$ cat config.mk
export PLATFORM = ihp-sg13g2
export DESIGN_NAME = pulse_len_monitor
export DESIGN_NICKNAME = d
export VERILOG_FILES = /design/src/rtl/pulse_len_monitor.sv
export SDC_FILE = /design/constraint.sdc
export NUM_CORES = 1
export LEC_CHECK = 0
export ABC_AREA = 1
export BUFFER_PORTS_ARGS = -buffer_cell sg13g2_buf_2
export CAP_MARGIN = 40
export CORE_UTILIZATION = 25
export DETAILED_ROUTE_END_ITERATION = 8
export PLACE_DENSITY = 0.48
export SYNTH_ARGS = -nofsm -noshare
export SYNTH_HDL_FRONTEND = slang
export SYNTH_SLANG_ARGS = --single-unit
$ cat constraint.sdc
create_clock -name clk -period 2.69 [get_ports clk]
set_clock_uncertainty 0.15 [all_clocks]
set_input_delay 0.1345 -clock clk [delete_from_list [all_inputs] [get_ports clk]]
set_output_delay 0.1345 -clock clk [all_outputs]
set_load 0.02 [all_outputs]
$ cat src/rtl/pulse_len_monitor.sv
`default_nettype none
// ============================================================================
//  Module      : pulse_len_monitor
//  Description : Measures the length of every high pulse on y_in, classifies
//                it against EXP_LEN, keeps saturating good/bad pulse counters
//                and flags a line that stays high for MAX_LEN or more cycles.
//  Revision    : 1.0 - initial release
// ============================================================================
module pulse_len_monitor #(
    parameter int LEN_W   = 4,
    parameter int EXP_LEN = 3,
    parameter int CNT_W   = 8
) (
    input  logic             clk,
    input  logic             rst,
    input  logic             y_in,
    input  logic             clr_counts,
    output logic             pulse_valid,
    output logic [LEN_W-1:0] pulse_len,
    output logic             len_ok,
    output logic             stuck_high,
    output logic [CNT_W-1:0] ok_count,
    output logic [CNT_W-1:0] err_count
);

    // Longest measurable pulse; reaching it means the line is stuck high.
    localparam logic [LEN_W-1:0] MAX_LEN     = {LEN_W{1'b1}};
    localparam logic [LEN_W-1:0] MAX_LEN_M1  = MAX_LEN - 1'b1;
    localparam logic [LEN_W-1:0] LEN_ONE     = {{(LEN_W-1){1'b0}}, 1'b1};
    localparam logic [LEN_W-1:0] EXP_LEN_C   = LEN_W'(EXP_LEN);
    localparam logic [CNT_W-1:0] CNT_MAX     = {CNT_W{1'b1}};

    typedef enum logic [1:0] {
        S_IDLE  = 2'd0,
        S_HIGH  = 2'd1,
        S_STUCK = 2'd2
    } state_t;

    state_t             state_q, state_d;
    logic [LEN_W-1:0]   len_cnt_q, len_cnt_d;
    logic               stuck_q, stuck_d;
    logic               pulse_valid_q, pulse_valid_d;
    logic [LEN_W-1:0]   pulse_len_q, pulse_len_d;
    logic               len_ok_q, len_ok_d;
    logic [CNT_W-1:0]   ok_cnt_q, ok_cnt_d;
    logic [CNT_W-1:0]   err_cnt_q, err_cnt_d;

    // End-of-pulse event decoded by the FSM in the cycle y_in is seen low.
    logic               pulse_end;
    logic [LEN_W-1:0]   end_len;
    logic               end_ok;

    // State register and all registered outputs.
    always_ff @(posedge clk) begin
        if (rst) begin
            state_q       <= S_IDLE;
            len_cnt_q     <= '0;
            stuck_q       <= 1'b0;
            pulse_valid_q <= 1'b0;
            pulse_len_q   <= '0;
            len_ok_q      <= 1'b0;
            ok_cnt_q      <= '0;
            err_cnt_q     <= '0;
        end else begin
            state_q       <= state_d;
            len_cnt_q     <= len_cnt_d;
            stuck_q       <= stuck_d;
            pulse_valid_q <= pulse_valid_d;
            pulse_len_q   <= pulse_len_d;
            len_ok_q      <= len_ok_d;
            ok_cnt_q      <= ok_cnt_d;
            err_cnt_q     <= err_cnt_d;
        end
    end

    // Next-state logic: track the current pulse length and detect its end.
    always_comb begin
        state_d   = state_q;
        len_cnt_d = len_cnt_q;
        stuck_d   = stuck_q;
        pulse_end = 1'b0;
        end_len   = '0;
        end_ok    = 1'b0;
        case (state_q)
            S_IDLE: begin
                stuck_d = 1'b0;
                if (y_in) begin
                    state_d   = S_HIGH;
                    len_cnt_d = LEN_ONE;
                end
            end
            S_HIGH: begin
                if (y_in) begin
                    if (len_cnt_q == MAX_LEN_M1) begin
                        // Saturate the length and flag the line as stuck.
                        state_d   = S_STUCK;
                        len_cnt_d = MAX_LEN;
                        stuck_d   = 1'b1;
                    end else begin
                        len_cnt_d = len_cnt_q + 1'b1;
                    end
                end else begin
                    state_d   = S_IDLE;
                    len_cnt_d = '0;
                    pulse_end = 1'b1;
                    end_len   = len_cnt_q;
                    end_ok    = (len_cnt_q == EXP_LEN_C);
                end
            end
            S_STUCK: begin
                len_cnt_d = MAX_LEN;
                stuck_d   = 1'b1;
                if (!y_in) begin
                    // A stuck pulse is reported at full scale and never good.
                    state_d   = S_IDLE;
                    len_cnt_d = '0;
                    stuck_d   = 1'b0;
                    pulse_end = 1'b1;
                    end_len   = MAX_LEN;
                    end_ok    = 1'b0;
                end
            end
            default: begin
                state_d   = S_IDLE;
                len_cnt_d = '0;
                stuck_d   = 1'b0;
            end
        endcase
    end

    // Result and counter update: strobe, hold length/ok, saturating counts.
    always_comb begin
        pulse_valid_d = pulse_end;
        pulse_len_d   = pulse_len_q;
        len_ok_d      = len_ok_q;
        ok_cnt_d      = ok_cnt_q;
        err_cnt_d     = err_cnt_q;
        if (pulse_end) begin
            pulse_len_d = end_len;
            len_ok_d    = end_ok;
        end
        if (clr_counts) begin
            // Clear wins: a coincident event still strobes but is not counted.
            ok_cnt_d  = '0;
            err_cnt_d = '0;
        end else if (pulse_end) begin
            if (end_ok) begin
                if (ok_cnt_q != CNT_MAX) begin
                    ok_cnt_d = ok_cnt_q + 1'b1;
                end
            end else begin
                if (err_cnt_q != CNT_MAX) begin
                    err_cnt_d = err_cnt_q + 1'b1;
                end
            end
        end
    end

    assign pulse_valid = pulse_valid_q;
    assign pulse_len   = pulse_len_q;
    assign len_ok      = len_ok_q;
    assign stuck_high  = stuck_q;
    assign ok_count    = ok_cnt_q;
    assign err_count   = err_cnt_q;

endmodule
`default_nettype wire

==> results of run 1 <==
==> cells in the mapped netlist <==
| cell | number | area [um^2] |
|---|---|---|
| xnor2_1 | 10 | 145 |
| o21ai_1 | 4 | 36.3 |
| nor3_2 | 2 | 32.7 |
| tiehi | 1 | 7.26 |
| nand4_1 | 2 | 21.8 |
| xor2_1 | 2 | 29.0 |
| nor2b_1 | 1 | 9.07 |
| nand2_2 | 5 | 54.4 |
| nor2_2 | 2 | 21.8 |
| a21oi_1 | 21 | 191 |
| nor4_1 | 1 | 10.9 |
| inv_2 | 3 | 21.8 |
| nor3_1 | 7 | 63.5 |
| a221oi_1 | 4 | 58.1 |
| buf_8 | 1 | 23.6 |
| nand3_1 | 22 | 200 |
| inv_1 | 19 | 103 |
| buf_1 | 2 | 14.5 |
| inv_4 | 1 | 10.9 |
| nor2_1 | 23 | 167 |
| dfrbpq_1 | 29 | 1420 |
| nand2_1 | 18 | 131 |
==> timing repair <==
item	CTS	global route
gates resized for setup	0	0
endpoints found under the hold margin	12	0
hold buffers	3	0
setup buffers	0	0
==> cell usage in the layout (no fill, tap or decap), drive strengths merged <==
| master | netlist | final |
|---|---|---|
| inv | 23 | 26 |
| xnor2 | 10 | 10 |
| nand3 | 22 | 22 |
| buf | 3 | 39 |
| nor4 | 1 | 1 |
| tiehi | 1 | 29 |
| nor3 | 9 | 9 |
| a221oi | 4 | 4 |
| a21oi | 21 | 21 |
| xor2 | 2 | 2 |
| nor2b | 1 | 1 |
| dfrbpq | 29 | 29 |
| dlygate4sd3 | 0 | 3 |
| o21ai | 4 | 4 |
| nor2 | 25 | 25 |
| nand4 | 2 | 2 |
| nand2 | 23 | 23 |
==> metal layers <==
layer / vias to the layer above / GRT usage / share of wire
Metal5: - / 0 / 0
Metal4: 0 / 0 / 0.0025
Metal1: 729 / - / -
Metal3: 2 / 0.0591 / 0.45
Metal2: 537 / 0.0921 / 0.55
==> state kept, by name (all words and copies together), names as in the netlist <==
signal and cells:
pulse_valid 1, len_cnt_q 4, err_count 8, pulse_len 4
len_ok 1, ok_count 8, stuck_high 1, state_q 2
==> layout make-up <==
cell class                      count  area, um^2  share of cell area
Sequential cell                    29        1420               0.418
Multi-Input combinational cell    124        1170               0.344
Timing Repair Buffer               33         314              0.0924
Tie cell                           29         210              0.0619
Inverter                           23         136              0.0400
Clock buffer                        9         131              0.0384
Clock inverter                      3        16.3             0.00481
==> power groups by stage <==
stage	logic [W]	clock network [W]	registers, W
5_1_grt	0.0000374	0.000266	0.000592
6_report	0.0000327	0.000236	0.000592
3_3_place_gp	0.0000305	0	0.000598
2_1_floorplan	0.0000186	0	0.000600
4_1_cts	0.0000329	0.000247	0.000592
3_5_place_dp	0.0000302	0	0.000599
==> through the flow <==
step	instance area, um^2	setup slack [ps]	cells
floorplan	2980	1450	208
global placement	3200	1160	235
global route	3400	952	250
finish	3400	1170	250
CTS	3400	1150	250
detailed placement	3200	1170	235
==> critical path: stages (launching register included) <==
cell and delay, ps:
dfrbpq_1 210, inv_2 50, nor2_1 60, inv_1 60, nor2_2 160, nand2_2 110
inv_2 70, buf_1 150, nand2_1 190, nand2_1 100, nor2_1 50, nor2_1 60
==> worst paths after layout <==
check                            start                         to  slack [ps]
max            state_q[0]$_SDFFE_PP0P_   ok_count[1]$_SDFFE_PP0P_        1170
min          pulse_len[1]$_SDFFE_PP0P_  pulse_len[1]$_SDFFE_PP0P_         160
max reg2reg    state_q[0]$_SDFFE_PP0P_   ok_count[1]$_SDFFE_PP0P_        1170
min reg2reg  pulse_len[1]$_SDFFE_PP0P_  pulse_len[1]$_SDFFE_PP0P_         160
==> cells by family after synthesis <==
logic type / after synthesis / synth area share
and+or+nand+nor: 83 / 0.257
AOI/OAI and AO/OA: 29 / 0.103
xor gates and xnor gates: 12 / 0.0628
buffers and inverters: 26 / 0.0628
other: 1 / 0.00262
DFF: 29 / 0.512
==> flow_summary.json, run 1 <==
{
  "status": "completed",
  "drive_above_1_share": 0.192,
  "fin_crit_sh": 0.566,
  "die_x_um": 140,
  "clockPowerShare": 0.274,
  "metal4WireLength_um": 12,
  "io_pins": 27,
  "cts.sinks": 29,
  "fp.dieArea_um2": 19700,
  "syn_to_final_growth_pct": 22.6,
  "power_w": 0.000861,
  "ctsRootBufferMaster": "buf_4",
  "arrival_ps": 1470,
  "netSwitchingFraction": 0.157,
  "min_path_cells": 2,
  "slew_violations": 0,
  "clockBufferDepth": 2,
  "setup.worst_path.start_class": "flip-flop",
  "p_comb_frac": 0.038,
  "n_antenna_cell": 0,
  "ys_types": 22,
  "r2r_cells": 11,
  "critPathKind": "reg -> reg",
  "grt_pass1_vias": 1307,
  "holdWs_ps": 158,
  "cts-buffers-inserted": 9,
  "period_needed_ps": 1520,
  "fmaxAchievable_ghz": 0.657,
  "core_area_um2": 10700,
  "syn_inst": 180,
  "remaining_drc_errors": 0,
  "leakagePower_nw": 459,
  "vdd_drop_max_uv": 2840,
  "nFillCells": 747,
  "tritoncts": "built",
  "placementRows": 27,
  "finalSetupTns_ps": 0,
  "yosys_warnings": 1,
  "drv_fanout": 0,
  "grt_max_degree": 9,
  "p_seq_frac": 0.688,
  "tapCellCount": 0,
  "fin_util": 0.318,
  "cp.required_ps": 2640,
  "htreeDepth": 3,
  "wl_um": 4820,
  "avgViaCountPerCell": 5.07,
  "routedWlPerCell_um": 19.3,
  "antenna_left": 0,
  "initial_utilization": 0.260,
  "drv_cap": 0,
  "clk_pin_slew_ps": 40,
  "hold_viol": 0,
  "synth_area_um2": 2770,
  "overflow": 0,
  "grtUsageTotal": 0.0368,
  "dr.pass1.iters": 4,
  "gp_congestion": 0.480,
  "worstHoldPathType": "reg -> reg",
  "metal3_wirelength_um": 2160,
  "vias": 1268,
  "slew-limit-headroom": 0.845,
  "crit_fanout": 7,
  "synth_seq_area_share": 0.512,
  "setup_violations": 0,
  "grt_pass1_wl_um": 7700,
  "tightest_slew_ps": 389,
  "avgSynthCellArea_um2": 15.4,
  "clk_latency_ps": 230,
  "place.port_buffers": 26,
  "powerDensity_nw_per_um2": 253,
  "die_y_um": 140,
  "grt_setup_unrepaired": "no",
  "place_hpwl_um": 3710,
  "drt_iter0_markers": 61,
  "critical_path.endpoint_type": "flip-flop",
  "synth-seq-cells": 29,
  "power.internal_w": 0.000725,
  "metal2_length_um": 2650,
  "p_switching_w": 0.000135,
  "antenna_found_initial": 0,
  "nNetsFinal": 253
}
(Power assumes the default switching activity.)
==> run 2, diff against run 1 <==
clock period = 1.6 ns   (was 2.69 ns; I/O delays follow)
==> run 2 against run 1 <==
  * Wire length shrank 1.1%
  * Final cell count grew 0.80%
  * Register-to-register slack lost 990 ps
  * Combinational power grew 69%
  * Sequential power grew 68%
  * Utilization grew 0.14 points
  * Non-clock buffer count grew 2
  * First-iteration DRC count grew 18%
  * Global-route usage is the same
  * Critical path depth shrank 5
  * Largest cell class unchanged
  * Largest power group unchanged
  * Highest routed layer unchanged
==> flow_summary.json, run 2 (synthesized netlist as in run 1, its figures left out) <==
{
  "setup_violations": 0,
  "critPathKind": "reg -> reg",
  "clk_latency_ps": 220,
  "status": "completed",
  "ctsRootBufferMaster": "buf_4",
  "p_switching_w": 0.000227,
  "htreeDepth": 3,
  "io_pins": 27,
  "grt_setup_unrepaired": "no",
  "r2r-start": "ok_count[0]$_SDFFE_PP0P_",
  "finalSetupTns_ps": 0,
  "place.port_buffers": 26,
  "dr.pass1.iters": 4,
  "placementRows": 27,
  "nNetsFinal": 255,
  "arrival_ps": 1380,
  "critical_path.endpoint_type": "flip-flop",
  "vias": 1299,
  "nFillCells": 737,
  "slew-limit-headroom": 0.860,
  "period_needed_ps": 1420,
  "antenna_found_initial": 0,
  "hp-start": "pulse_len[3]$_SDFFE_PP0P_",
  "fmaxAchievable_ghz": 0.702,
  "drv_cap": 0,
  "tightest_slew_ps": 351,
  "drv_fanout": 0,
  "routedWlPerCell_um": 18.9,
  "vdd_drop_max_uv": 3570,
  "antenna_left": 0,
  "wl_um": 4770,
  "die_x_um": 140,
  "core_area_um2": 10700,
  "cts.sinks": 29,
  "clockPowerShare": 0.274,
  "tritoncts": "built",
  "cts_resized": 0,
  "grt_max_degree": 9,
  "setup.worst_path.start_class": "flip-flop",
  "startpoint": "ok_count[0]$_SDFFE_PP0P_",
  "fp.dieArea_um2": 19700,
  "leakagePower_nw": 460,
  "initial_utilization": 0.260,
  "overflow": 0,
  "drt_iter0_markers": 72,
  "die_y_um": 140,
  "hold_viol": 0,
  "cts-buffers-inserted": 9,
  "remaining_drc_errors": 0,
  "place_hpwl_um": 3670,
  "drive_above_1_share": 0.190,
  "mostFrequentLayoutCells": "29 x dfrbpq_1, 29 x tiehi, 26 x buf_2, 23 x nor2_1",
  "slew_violations": 0,
  "cp.required_ps": 1550,
  "clockBufferDepth": 2,
  "power.internal_w": 0.00122,
  "n_antenna_cell": 0,
  "grt_pass1_vias": 1299,
  "grtUsageTotal": 0.0368,
  "p_seq_frac": 0.688,
  "syn_to_final_growth_pct": 23.1,
  "gp_congestion": 0.480,
  "p_comb_frac": 0.038,
  "worstHoldPathType": "reg -> reg",
  "rrSetupSlack_ps": 180,
  "avgViaCountPerCell": 5.15,
  "grt_pass1_wl_um": 7750,
  "fin_crit_sh": 0.890,
  "fin_util": 0.320,
  "clk_pin_slew_ps": 40,
  "netSwitchingFraction": 0.157,
  "powerDensity_nw_per_um2": 424,
  "tapCellCount": 0,
  "crit_fanout": 6
}
-- run 2: final cells by class --
| cell class | count | area (um^2) | share of cell area |
|---|---|---|---|
| multi-input cells | 124 | 1170 | 0.343 |
| clock buffers | 9 | 131 | 0.0383 |
| repair buffers | 35 | 328 | 0.0962 |
| flip-flops and latches | 29 | 1420 | 0.416 |
| clock inverters | 3 | 16.3 | 0.00478 |
| tie cells | 29 | 210 | 0.0617 |
| inverters | 23 | 136 | 0.0399 |
-- run 2: critical path: stages (launching register included) --
cell and delay (ps):
dfrbpq_1 250, nand3_1 180, nor3_2 170, nand4_1 350, nand3_1 90, nand2_1 60, nor2_1 60
-- run 2: timing repair --
item / 4_1_cts / 5_1_grt
setup buffers: 0 / 0
hold endpoints to repair: 12 / 0
hold buffers: 3 / 0
-- run 2: power groups by stage --
stage	registers, W	logic (W)	clock network [W]
finish	0.000995	0.0000553	0.000397
floorplan	0.00101	0.0000313	0
global route	0.000995	0.0000631	0.000450
CTS	0.000995	0.0000553	0.000414
global placement	0.00101	0.0000515	0
detailed placement	0.00101	0.0000508	0
-- run 2: path summary, 6_finish.rpt --
kind / cells after the start / endpoint
max: 6 / ok_count[1]$_SDFFE_PP0P_
min: 2 / pulse_len[3]$_SDFFE_PP0P_
max reg2reg: 6 / ok_count[1]$_SDFFE_PP0P_
min reg2reg: 2 / pulse_len[3]$_SDFFE_PP0P_
-- run 2: per-stage QoR --
stage / power, W / hold WS (ps) / setup WS [ps] / std cells / cell area, um^2
finish: 0.00145 / 155 / 176 / 252 / 3410
floorplan: 0.00104 / -11.9 / 357 / 208 / 2980
global route: 0.00151 / 174 / 42.6 / 252 / 3410
detailed placement: 0.00106 / 121 / 176 / 237 / 3220
CTS: 0.00146 / 157 / 157 / 252 / 3410
global placement: 0.00106 / 128 / 186 / 237 / 3220
-- run 2: layer usage --
layer / global-route usage / vias to the layer above / wire [um]
Metal1: - / 735 / -
Metal2: 0.0897 / 547 / 2550
Metal3: 0.0609 / 17 / 2140
Metal4: 0 / 0 / 73
Metal5: 0 / - / 0
==> run 3, diff against run 2 <==
CORE_ASPECT_RATIO = 1.4   (was default)
==> run 3 against run 2 <==
  * Wire length rose by 7.8%
  * Hold slack better by 11 ps
  * First-iteration DRC count down 50%
==> flow_summary.json, run 3 (synthesized netlist as in run 1, its figures left out) <==
{
  "status": "completed",
  "fp.dieArea_um2": 19800,
  "ctsRootBufferMaster": "buf_4",
  "r2r-start": "err_count[0]$_SDFFE_PP0P_",
  "n_antenna_cell": 0,
  "drt_iter0_markers": 36,
  "grt_pass1_vias": 1338,
  "cts-buffers-inserted": 9,
  "routedWlPerCell_um": 20.4,
  "htreeDepth": 3,
  "gp_congestion": 0.475,
  "p_comb_frac": 0.039,
  "fin_crit_sh": 0.861,
  "hold_end": "pulse_len[3]$_SDFFE_PP0P_",
  "final_cells": 252,
  "syn_to_final_growth_pct": 23.1,
  "tapCellCount": 0,
  "core_area_um2": 10700,
  "antenna_left": 0,
  "min_path_cells": 2,
  "p_switching_w": 0.000223,
  "rrSetupSlack_ps": 220,
  "overflow": 0,
  "grt_setup_unrepaired": "no",
  "r2r_cells": 6,
  "netSwitchingFraction": 0.155,
  "clockPowerShare": 0.271,
  "slew-limit-headroom": 0.884,
  "hp-start": "pulse_len[3]$_SDFFE_PP0P_",
  "grt_max_degree": 9,
  "hold_viol": 0,
  "dpl.cell_count": 237,
  "worstHoldPathType": "reg -> reg",
  "cts_resized": 0,
  "clk_pin_slew_ps": 40,
  "clk_latency_ps": 220,
  "die_x_um": 124,
  "cts_setup_buffers": 0,
  "finalSetupTns_ps": 0,
  "grt_pass1_wl_um": 8470,
  "place_hpwl_um": 4000,
  "initial_utilization": 0.260,
  "drive_above_1_share": 0.190,
  "mostFrequentLayoutCells": "29 x dfrbpq_1, 29 x tiehi, 26 x buf_2, 23 x nor2_1",
  "setup.worst_path.start_class": "flip-flop",
  "startpoint": "err_count[0]$_SDFFE_PP0P_",
  "io_pins": 27,
  "fmaxAchievable_ghz": 0.726,
  "clockBufferDepth": 2,
  "arrival_ps": 1330,
  "placementRows": 32,
  "nFillCells": 749,
  "reg2reg_to": "err_count[4]$_SDFFE_PP0P_",
  "vias": 1271,
  "remaining_drc_errors": 0,
  "crit_fanout": 6,
  "tightest_slew_ps": 292,
  "nNetsFinal": 255,
  "power.internal_w": 0.00122,
  "avgViaCountPerCell": 5.04,
  "wl_um": 5140,
  "multiInputGateArea_um2": 1170,
  "critPathKind": "reg -> reg",
  "antenna_found_initial": 0,
  "ctsHoldBuffers": 3,
  "tritoncts": "built",
  "leakagePower_nw": 459,
  "place.port_buffers": 26,
  "vdd_drop_max_uv": 2150,
  "seqCellArea_um2": 1420,
  "setup_violations": 0,
  "dr.pass1.iters": 4,
  "grtUsageTotal": 0.0400,
  "powerDensity_nw_per_um2": 423,
  "drv_cap": 0,
  "cts.sinks": 29,
  "critical_path.endpoint_type": "flip-flop",
  "cp.required_ps": 1550,
  "period_needed_ps": 1380,
  "p_seq_frac": 0.690,
  "slew_violations": 0,
  "die_y_um": 160,
  "drv_fanout": 0
}
[run 3: worst max-delay path: stages, from the launching register on]
cell and delay, ps:
dfrbpq_1 240, nand3_1 180, nor3_2 130, nand4_1 290
buf_1 160, nand3_1 50, a21oi_1 60
[run 3: final cells by class]
type / instances / area share
clock inverter: 3 / 0.00478
multi-input combinational: 124 / 0.343
tie: 29 / 0.0617
clock buffer: 9 / 0.0383
sequential: 29 / 0.416
inverter: 23 / 0.0399
timing repair buffer: 35 / 0.0962
[run 3: through the flow]
step | hold slack [ps] | cell area, um^2 | setup WS, ps | total power (W) | utilization
after floorplan | -11.9 | 2980 | 357 | 0.00104 | -
after global placement | 132 | 3220 | 223 | 0.00106 | 0.301
after detailed placement | 130 | 3220 | 232 | 0.00106 | 0.301
after CTS | 172 | 3410 | 219 | 0.00147 | 0.319
after global routing | 195 | 3410 | 78.0 | 0.00151 | 0.319
final | 166 | 3410 | 222 | 0.00144 | 0.319
[run 3: power groups by stage]
stage / combinational (W) / sequential [W] / clock (W)
after global placement: 0.0000520 / 0.00101 / 0
after floorplan: 0.0000313 / 0.00101 / 0
after detailed placement: 0.0000517 / 0.00101 / 0
final: 0.0000563 / 0.000996 / 0.000391
after global routing: 0.0000640 / 0.000996 / 0.000450
after CTS: 0.0000561 / 0.000996 / 0.000414
[run 3: worst max path at each step]
stage	to	slack, ps	depth (start not counted)
final	err_count[4]$_SDFFE_PP0P_	220	6
after global routing	err_count[0]$_SDFFE_PP0P_	80	7
after CTS	err_count[4]$_SDFFE_PP0P_	220	6
after detailed placement	err_count[4]$_SDFFE_PP0P_	230	6
after global placement	err_count[1]$_SDFFE_PP0P_	220	7
after floorplan	ok_count[0]$_SDFFE_PP0P_	360	6
[run 3: metal layers]
metal | global-route usage | wire length, um | vias up
Metal5 | 0 | 0 | -
Metal4 | 0 | 64 | 0
Metal3 | 0.0560 | 2010 | 10
Metal2 | 0.111 | 3070 | 525
Metal1 | - | - | 736
